===== config.mk =====
export PLATFORM = asap7
export DESIGN_NAME = prim_stim_gen
export DESIGN_NICKNAME = d
export VERILOG_FILES = /design/src/rtl/prim_stim_gen.sv
export SDC_FILE = /design/constraint.sdc
export NUM_CORES = 1
export LEC_CHECK = 0
export BUFFER_PORTS_ARGS = -buffer_cell BUFx2_ASAP7_75t_R
export CAP_MARGIN = 5
export CORE_AREA = 1 1 7.9 8.1
export CORNER = WC
export DETAILED_ROUTE_END_ITERATION = 16
export DIE_AREA = 0 0 8.9 9.1
export PLACE_DENSITY = 0.82
export RECOVER_POWER = 25
export SETUP_SLACK_MARGIN = 2.0
export SLEW_MARGIN = 20
export SYNTH_ARGS = -nofsm -noshare
export SYNTH_HDL_FRONTEND = slang
export SYNTH_SLANG_ARGS = --single-unit

===== constraint.sdc =====
# times in ps, capacitances in fF
create_clock -name C -period 895 [get_ports C]
set_clock_uncertainty 15 [all_clocks]
set_input_delay 44.75 -clock C [delete_from_list [all_inputs] [get_ports C]]
set_output_delay 44.75 -clock C [all_outputs]
set_load 0.5 [all_outputs]

===== src/rtl/prim_stim_gen.sv =====
// Phased stimulus sequencer for flip-flop primitive benches: reset hold, load,
// hold and mixed-random phases, driven from a seeded 16-bit Fibonacci LFSR.
module prim_stim_gen #(
  parameter int          WIDTH    = 1,
  parameter logic [15:0] SEED     = 16'hACE1,
  parameter int          RST_CYC  = 2,
  parameter int          LOAD_CYC = 10,
  parameter int          HOLD_CYC = 4,
  parameter int          MIX_CYC  = 32,
  parameter bit          MID_RST  = 1'b1
) (
  input  logic             C,
  input  logic             R,
  input  logic             start,
  output logic [WIDTH-1:0] D_out,
  output logic             E_out,
  output logic             R_out,
  output logic             busy,
  output logic             done,
  output logic [2:0]       phase
);

  typedef enum logic [2:0] {
    IDLE     = 3'd0,
    RESET_PH = 3'd1,
    LOAD     = 3'd2,
    HOLD     = 3'd3,
    MIXED    = 3'd4,
    DONE     = 3'd5
  } phase_e;

  // A zero seed would lock the LFSR at zero forever.
  localparam logic [15:0] SEED_EFF = (SEED == 16'h0000) ? 16'hACE1 : SEED;
  localparam logic [15:0] RST_LAST  = 16'(RST_CYC - 1);
  localparam logic [15:0] LOAD_LAST = 16'(LOAD_CYC - 1);
  localparam logic [15:0] HOLD_LAST = 16'(HOLD_CYC - 1);
  localparam logic [15:0] MIX_LAST  = 16'(MIX_CYC - 1);

  phase_e      state_q, state_d;
  logic [15:0] cnt_q, cnt_d;
  logic [15:0] lfsr_q, lfsr_next;
  logic        busy_d, e_d, r_d;

  assign lfsr_next = {lfsr_q[14:0], lfsr_q[15] ^ lfsr_q[13] ^ lfsr_q[12] ^ lfsr_q[10]};
  assign phase     = state_q;

  // NOTE: every signal driven here gets a default first so no path can infer a latch.
  always_comb begin
    state_d = state_q;
    cnt_d   = cnt_q;
    case (state_q)
      IDLE, DONE: begin
        if (start) begin
          state_d = RESET_PH;
          cnt_d   = RST_LAST;
        end
      end
      RESET_PH: begin
        if (cnt_q == 16'd0) begin
          state_d = LOAD;
          cnt_d   = LOAD_LAST;
        end else begin
          cnt_d = cnt_q - 16'd1;
        end
      end
      LOAD: begin
        if (cnt_q == 16'd0) begin
          state_d = HOLD;
          cnt_d   = HOLD_LAST;
        end else begin
          cnt_d = cnt_q - 16'd1;
        end
      end
      HOLD: begin
        if (cnt_q == 16'd0) begin
          state_d = MIXED;
          cnt_d   = MIX_LAST;
        end else begin
          cnt_d = cnt_q - 16'd1;
        end
      end
      MIXED: begin
        if (cnt_q == 16'd0) begin
          state_d = DONE;
          cnt_d   = 16'd0;
        end else begin
          cnt_d = cnt_q - 16'd1;
        end
      end
      default: begin
        state_d = IDLE;
        cnt_d   = 16'd0;
      end
    endcase
  end

  // Outputs are registered, so they are decoded from the phase about to be entered
  // and from the LFSR value that is consumed on that same edge.
  always_comb begin
    busy_d = 1'b0;
    e_d    = 1'b0;
    r_d    = 1'b1;
    case (state_d)
      IDLE:     r_d = 1'b0;
      RESET_PH: begin busy_d = 1'b1; r_d = 1'b0; end
      LOAD:     begin busy_d = 1'b1; e_d = 1'b1; end
      HOLD:     busy_d = 1'b1;
      MIXED: begin
        busy_d = 1'b1;
        e_d    = lfsr_q[15];
        r_d    = !(MID_RST && (lfsr_q[14:12] == 3'b111));
      end
      default: ;
    endcase
  end

  // NOTE: sequential state uses non-blocking assignments only, so every register
  // samples pre-edge values regardless of statement order.
  always_ff @(posedge C or negedge R) begin
    if (!R) begin
      state_q <= IDLE;
      cnt_q   <= 16'd0;
      lfsr_q  <= SEED_EFF;
      D_out   <= '0;
      E_out   <= 1'b0;
      R_out   <= 1'b0;
      busy    <= 1'b0;
      done    <= 1'b0;
    end else begin
      state_q <= state_d;
      cnt_q   <= cnt_d;
      E_out   <= e_d;
      R_out   <= r_d;
      busy    <= busy_d;
      done    <= (state_d == DONE);
      if (busy_d) begin
        D_out  <= lfsr_q[WIDTH-1:0];
        lfsr_q <= lfsr_next;
      end
    end
  end

endmodule


==> results.md, run 1 <==
- Status: completed
- Die width: roughly 9 microns
- Antenna cell count: 0
- Commonest cells after routing, fill and taps aside: DFFASRHQNx1 (39), TIEHIx1 (39), AOI21x1 (20)
- Iter 0 DRT Violations: 55
- Root buffer cell: BUFx2
- First-pass GRT wire length: between 700 and 800 microns
- Final period util: 0.6338
- Critical Path Start Type: flop
- GRT overflow: 0
- Die height: 9.100 microns
- 1st-pass router iterations: 4
- Cell Area, Synth: 29.67 sq um
- Critical path startpoint: cnt_q[0]
- Routed WL: ~400 microns
- Buffers added on ports: 10
- Post-layout nets: 240
- Post-route minimum period: between 500 and 600 ps
- TritonCTS clock tree: done
- Fmax: roughly 1800 MHz
- Worst Path Required: roughly 930 ps
- Worst-case vdd ir drop: 0.0006597 V
- Worst hold path type: input pin to async pin
- Share of layout cells above drive strength 1: 0.3235
- Drc violations: 0
- Post-DP HPWL: 293.7 microns
- Max Root-Sink Buffers: 2
- Seq/Total Area, Yosys: 0.4983
- Worst-Margin Slew: ~190 ps
- Yosys cell types: 32
- Pwr dens: between 2000 and 2500 mW/mm^2
- Fin. Hold Viols: 0
- Synthesized flop and latch total: 39
- H-tree depth: 2
- Max incr delay on CP: 133 ps
- Syn Inst Count: around 180
- Max-slew violations: 0
- Vias/cell: 6.152
- Critical path, cell by cell: AND4x2 > AND4x2 > AO211x2 > INVx4 > AND2x2 > AOI21x1
- Crit path top cell by count: AND4x2
- Top cell type's share of synthesized area: 0.4983
- Crit-path slowest cell: DFFASRHQNx1
- Power, Total: between 80 and 90 uW
- DP Cell Count: 279
- Worst-Skew Late Latency: slightly above 80 ps
- Synth async-reset ratio: 1.000
- WL/cell: 1.407 microns
- Worst setup EP type: flop
- Final TNS setup: 0 ps
- Clock transition at path regs: between 60 and 70 ps
- Beginning of the worst register-to-register path: cnt_q[0]
- Area grow syn2layout: 14.79%
- Number of global-route vias before repair: about 1700
- Yosys Warn Count: 1
- Top cells by area, synth: DFFASRHQNx1 (50%), AOI21x1 (7.9%), XNOR2x2 (5.4%)
- Avg Cell Area, Syn: 0.1621 sq um
- I/O pin total: 11
- RSZ-0062 raised after global routing: false
- Design area: 34.06 sq um
- Die ar.: approximately 81 sq um
- # Max-Cap Violations: 0
- Critical path fanouts, max: 17
- Gr usage total: 0.06972
- CORE AREA: around 48 sq um
- Cts bufs inserted: 5
- RePlAce Congestion: around 0.54
- Arrival @ worst endpoint: approximately 600 ps
- Final ANT Viol Nets: 0
- Final setup fails: 0
- Slew headroom: 0.4188
- Placed Area: around 33 sq um
- Cell Rows: 26
- WHS: around 12 ps
- Largest net degree at the start of global routing: 28
- Main synth FF type: DFFASRHQNx1
- Starting Density: 0.6163
- Yosys top cell by area: DFFASRHQNx1
- Number of vias in the routed layout: about 1800
- Non-Filler Instances: 290
- Clk sinks: 39
- CP Class: flop to flop
- LEAKAGE: approximately 0.35 uW
[critical path: cells and delay by family (launching register included)]
| family | cells | cell delay [ps] |
|---|---|---|
| DFF | 1 | 133 |
| AOI/OAI and AO/OA | 2 | 123 |
| and+or+nand+nor | 3 | 201 |
| buffers and inverters | 1 | 58 |
[layer usage]
layer	track usage	part of all wire	wire length, microns	vias to the layer above
M1	-	-	-	695
M2	0.1618	0.38	153	986
M3	0.1384	0.51	207	89
M4	0.02107	0.086	35	14
M5	0.01993	0.027	11	0
M6	0	0	0	0
M7	0	0	0	-
[repair_timing]
item                                    4_1_cts  5_1_grt
hold buffers                                  3        0
endpoints found under the setup margin        0        0
gates resized for setup                       0        0
setup buffers                                 0        0
hold endpoints to repair                     12        0
[cell families (layout without fill, tap and decap cells)]
kind of cell           Yosys count  count (layout)  share of synthesized area
AND/OR/NAND/NOR                 57              57                     0.1853
AO/OA/AOI/OAI                   52              52                     0.2044
flip-flops                      39              39                     0.4983
buffers and inverters           22              39                    0.04570
XOR/XNOR                        12              12                    0.06486
other                            1              39                   0.001474
[synthesized netlist by cell type (all sizes together) (5+ instances only)]
cell       count
OAI21          5
NAND2          5
AO21           7
XNOR2         10
NOR2           5
AND4           9
AND3          10
AND2          22
INV           17
DFFASRHQN     39
AOI21         20
BUF            5
OA21          10
[layout make-up]
class / instances / area, sq um
clock buffer: 6 / 0.5686
clock inverter: 2 / 0.1750
fill: 251 / 14.08
inverter: 17 / 0.8019
multi-input combinational: 121 / 13.49
sequential: 39 / 14.78
tap: 52 / 1.516
tie: 39 / 1.706
timing repair buffer: 14 / 1.021
[per-stage QoR]
step,setup slack (ps),util
floorplan,414.9,-
global placement,344.3,0.6875
detailed placement,339.6,0.6875
CTS,327.0,0.7075
global route,311.8,0.7075
finish,327.8,0.7075
[worst paths after layout]
path	end	cells past startpoint	slack, ps
worst min-delay path	E_out	4	12
worst max-delay path	lfsr_q[3]	6	328
min in group C	cnt_q[4]	4	34
worst max register to register	lfsr_q[3]	6	328
max in group asynchronous	lfsr_q[0]	4	724
worst min register to register	lfsr_q[3]	1	67
[flip-flops by register name, summed over array words and instances (netlist names)]
name / cells
R_out: 1
busy: 1
cnt_q: 16
done: 1
phase: 3
E_out: 1
lfsr_q: 16
[power breakdown]
group / leakage (uW) / switching [uW] / total (uW) / internal [uW]
Combinational: 0.241 / 6.26 / 15.9 / 9.41
Sequential: 0.0953 / 6.09 / 46.3 / 40.1
Clock: 0.0118 / 13.7 / 22.9 / 9.17
Total: 0.348 / 26.0 / 85.1 / 58.7
(Power assumes the default switching activity.)
==> run 2: changes to the inputs <==
Settings changed: CORE_AREA 1 1 7.9 8.1 to 1 1 8.5 8.7, DIE_AREA 0 0 8.9 9.1 to 0 0 9.5 9.7, PLACE_DENSITY 0.82 to 0.74.
Clock period 895 ps to 510 ps, I/O delays scaled along.
==> run 2 against run 1 <==
  * Critical path depth decreased by 1
  * Register-to-register slack got worse by 300 ps
  * Highest routed layer unchanged
  * Largest cell class unchanged
  * Clock-buffer cell count increased by 1
  * Largest power group unchanged
  * Design area increased by 3.4%
  * Wire length increased by 14%
==> results.md, run 2 (synthesis results as in run 1) <==
- LEAKAGE: 0.3707 uW
- Multi-input gate area: between 10 and 15 sq um
- Post-DP HPWL: 342.3 microns
- Die width: ~9.5 microns
- Worst setup EP type: flop
- Post-layout nets: between 200 and 300
- Crit-path slowest cell: DFFASRHQNx1
- Area grow syn2layout: 18.67%
- WHS: roughly 15 ps
- CP Class: flop to flop
- R2R Setup Slk: roughly 32 ps
- Critical Path Start Type: flop
- Max Root-Sink Buffers: 2
- Hold path start: start
- Vias/cell: a little over 6
- Cell family with most CP delay: flip-flops
- Iter 0 DRT Violations: around 80
- Slew headroom: 0.5276
- TritonCTS clock tree: done
- Pwr dens: between 4000 and 5000 mW/mm^2
- I/O pin total: 11
- Hold path depth: 4
- Worst-Margin Slew: 151.2 ps
- Setup bufs post-CTS: 0
- Fmax: approximately 2100 MHz
- Max incr delay on CP: approximately 160 ps
- Pre-CTS setup slack: 44.98 ps
- WL/cell: between 1.5 and 2 microns
- RSZ-0062 raised after global routing: false
- Worst Path Required: around 550 ps
- Starting Density: 0.5267
- Buf/Inv on CP: 0
- Storage cell area: 14.78 sq um
- Post-layout util: 0.6250
- Largest net degree at the start of global routing: 19
- GRT overflow: 0
- Post-route minimum period: roughly 480 ps
- Share of layout cells above drive strength 1: 0.3586
- Reg2Reg Depth: 5
- Final ANT Viol Nets: 0
- Max-slew violations: 0
- Arrival @ worst endpoint: 516 ps
- Cts bufs inserted: 5
- H-tree depth: 2
- Beginning of the worst register-to-register path: phase[0]
- Die ar.: a little over 90 sq um
- Buffers added on ports: 10
- Gr usage total: 0.06667
- Critical path fanouts, max: 10
- Routed WL: 467 microns
- First-pass GRT wire length: between 700 and 800 microns
- Cell Rows: 28
- Number of global-route vias before repair: ~1700
- Final TNS setup: 0 ps
- RePlAce Congestion: around 0.58
- 1st-pass router iterations: 4
- Number of vias in the routed layout: roughly 1900
- Commonest cells after routing, fill and taps aside: DFFASRHQNx1 (39), TIEHIx1 (39), BUFx2 (31)
- CORE AREA: ~56 sq um
- Drc violations: 0
- Fin. Hold Viols: 0
- Critical path, cell by cell: XOR2x2 > OA31x2 > AND4x1 > XNOR2x2 > AND2x2
- Clk sinks: 39
- Crit Reg-Reg Endpoint: cnt_q[10]
- Clock transition at path regs: roughly 56 ps
- # Max-Cap Violations: 0
- Final setup fails: 0
- Die height: between 9 and 10 microns
- Root buffer cell: BUFx2
- Worst-Skew Late Latency: roughly 80 ps
- Fillers: 311
- Worst-case vdd ir drop: roughly 0.0010 V
- Final period util: 0.9378
- Setup ws final: between 30 and 40 ps
- Hold Path End: cnt_q[4]
- Status: completed
- Worst hold path type: input pin to flop
- Antenna cell count: 0
## run 2: cell types whose count changed in the layout (fill, tap and decap cells not counted), sizes merged
cell | previous run | this run
BUF | 20 | 34
INV | 19 | 18
## run 2: power by group
| part | switching (uW) | internal (uW) | leakage [uW] |
|---|---|---|---|
| Combinational | 14.6 | 18.5 | 0.262 |
| Sequential | 8.36 | 70.4 | 0.0953 |
| Clock | 22.9 | 20.1 | 0.0133 |
| Total | 45.8 | 109 | 0.371 |
## run 2: what timing repair did
action | CTS | global route
endpoints found under the hold margin | 26 | 1
hold buffers | 4 | 1
gates resized for setup | 0 | 0
## run 2: stage by stage
step / area [sq um] / std cells / total power, uW
finish: 35.21 / 307 / 155.1
global route: 35.21 / 307 / 160.4
CTS: 35.14 / 306 / 155.6
detailed placement: 34.03 / 294 / 113.1
global placement: 34.03 / 294 / 112.5
floorplan: 31.33 / 221 / 105.4
## run 2: final cells by class
class | instances | share of cell area
clock inverters | 1 | 0.002070
inverters | 17 | 0.02277
tie cells | 39 | 0.04845
flip-flops and latches | 39 | 0.4199
well taps | 56 | 0.04638
multi-input cells | 121 | 0.3830
repair buffers | 27 | 0.05631
clock buffers | 7 | 0.02112
## run 2: worst max path at each step
| stage | from | endpoint | slack (ps) | cells past startpoint |
|---|---|---|---|---|
| 2_1_floorplan | cnt_q[0] | lfsr_q[15] | 30 | 7 |
| 3_3_place_gp | phase[0] | cnt_q[10] | 51 | 5 |
| 3_5_place_dp | cnt_q[5] | lfsr_q[0] | 45 | 5 |
| 4_1_cts | phase[0] | cnt_q[10] | 35 | 5 |
| 5_1_grt | phase[0] | cnt_q[10] | 23 | 5 |
| 6_report | phase[0] | cnt_q[10] | 32 | 5 |
## run 2: layer usage
metal | track usage | wire length (microns)
M2 | 0.1639 | 179
M5 | 0.02426 | 12
M6 | 0 | 0
M7 | 0 | 0
M3 | 0.1239 | 231
M4 | 0.01667 | 43
## run 2: worst register-to-register path, stage delays in order (launching register included)
cell and delay [ps]:
DFFASRHQNx1 159, XOR2x2 80, OA31x2 64, AND4x1 65, XNOR2x2 41, AND2x2 28
==> run 3: changes to the inputs <==
Settings changed: PLACE_DENSITY 0.74 to 0.76.
==> run 3 against run 2 <==
  * Register-to-register slack improved by 3 ps
  * Via count down 2.6%
  * Sequential share of layout area grew 0.55 points
  * Highest routed layer unchanged
==> results.md, run 3 (synthesis results as in run 1) <==
- TritonCTS clock tree: done
- Die width: about 9.5 microns
- Crit path top cell by count: AND4x2
- Worst-case vdd ir drop: around 0.0011 V
- # resized after CTS: 0
- Critical Path Start Type: flop
- Status: completed
- Max incr delay on CP: between 100 and 150 ps
- Iter 0 DRT Violations: 42
- Pwr dens: between 4000 and 5000 mW/mm^2
- Worst-Margin Slew: between 100 and 150 ps
- Final setup fails: 0
- Worst Path Required: between 500 and 600 ps
- Number of vias in the routed layout: about 1900
- 1st-pass router iterations: 3
- Root buffer cell: BUFx2
- Worst hold path type: input pin to async pin
- Cell Rows: 28
- Antenna cell count: 0
- CORE AREA: 56.34 sq um
- Fmax: about 2100 MHz
- Post-route minimum period: ~480 ps
- Setup bufs post-CTS: 0
- H-tree depth: 2
- Critical path fanouts, max: 16
- Routed WL: 443 microns
- First-pass GRT wire length: 759 microns
- Worst setup EP type: flop
- Clk sinks: 39
- Share of layout cells above drive strength 1: 0.3508
- Area grow syn2layout: 17.15%
- Clock transition at path regs: 54 ps
- Max-slew violations: 0
- Final period util: 0.9326
- Number of global-route vias before repair: around 1700
- Post-layout nets: 250
- Placed Area: between 30 and 40 sq um
- Fin. Hold Viols: 0
- Final TNS setup: 0 ps
- I/O pin total: 11
- LEAKAGE: 0.3624 uW
- Vias/cell: just over 6
- Starting Density: 0.5267
- Largest net degree at the start of global routing: 18
- Die ar.: 92.15 sq um
- Fillers: 316
- Gr usage total: 0.06274
- Die height: between 9 and 10 microns
- Commonest cells after routing, fill and taps aside: DFFASRHQNx1 (39), TIEHIx1 (39), BUFx2 (29)
- Storage cell area: approximately 15 sq um
- Worst-Skew Late Latency: 78 ps
- Design area: roughly 35 sq um
- Drc violations: 0
- Final ANT Viol Nets: 0
- RSZ-0062 raised after global routing: false
- Multi-input gate area: 13.49 sq um
- RePlAce Congestion: roughly 0.57
- Slew headroom: 0.5887
- # Max-Cap Violations: 0
- Post-DP HPWL: between 300 and 400 microns
- Crit-path slowest cell: DFFASRHQNx1
- Critical path, cell by cell: AND4x2 > AND4x2 > AO211x2 > BUFx3 > OA21x2
- GRT overflow: 0
- Cts bufs inserted: 5
- Arrival @ worst endpoint: slightly above 500 ps
- CTS Hold Bufs: 4
- WL/cell: about 1.5 microns
- Buffers added on ports: 10
- CP Class: flop to flop
- Max Root-Sink Buffers: 2
## run 3: changes by cell type in the layout (fill, tap and decap cells not counted)
cell,delta
BUFx10,-1
BUFx2,-2
BUFx8,-1
INVx3,+1
## run 3: worst max-delay path, delay by kind of cell (launching register included)
| kind | cells | cell delay (ps) |
|---|---|---|
| AO/OA/AOI/OAI | 2 | 107 |
| buffers and inverters | 1 | 61 |
| flip-flops | 1 | 114 |
| AND/OR/NAND/NOR | 2 | 152 |
## run 3: area by class of cell
cell class | instances | area share
repair buffers | 24 | 0.05076
inverters | 17 | 0.02307
flip-flops and latches | 39 | 0.4253
well taps | 56 | 0.04698
clock inverters | 2 | 0.004195
tie cells | 39 | 0.04908
multi-input cells | 121 | 0.3880
clock buffers | 6 | 0.01258
## run 3: power by group
group          leakage, uW  total [uW]  internal (uW)  switching, uW
Combinational        0.259        32.6           18.2           14.1
Sequential          0.0953        78.9           70.4           8.49
Clock              0.00778        33.3           10.7           22.6
## run 3: metrics by stage
| step | worst slack, ps | hold WS, ps | instances | utilization | total power, uW |
|---|---|---|---|---|---|
| after global placement | 51.79 | 49.59 | 292 | 0.6014 | 112.1 |
| final | 34.40 | 7.503 | 304 | 0.6170 | 144.9 |
| after floorplan | 29.91 | -32.34 | 221 | - | 105.4 |
| after CTS | 35.12 | 4.459 | 304 | 0.6170 | 145.6 |
| after global routing | 23.58 | 3.703 | 304 | 0.6170 | 150.5 |
| after detailed placement | 44.95 | 50.41 | 292 | 0.6014 | 112.6 |
## run 3: per-layer routing
metal / track usage / vias up / wire length, microns
M6: 0 / 0 / 0
M3: 0.1209 / 69 / 223
M7: 0 / - / 0
M1: - / 715 / -
M2: 0.1497 / 1058 / 180
M5: 0.01977 / 0 / 10
M4: 0.01757 / 11 / 28
## run 3: final timing paths
path / end / slack [ps] / start / cells after the start
max reg2reg: lfsr_q[0] / 34 / cnt_q[5] / 5
max: lfsr_q[0] / 34 / cnt_q[5] / 5
min: lfsr_q[11] / 8 / R / 4
max in group asynchronous: cnt_q[7] / 356 / R / 5
min in group C: cnt_q[4] / 17 / start / 4
min reg2reg: lfsr_q[6] / 65 / lfsr_q[6] / 1
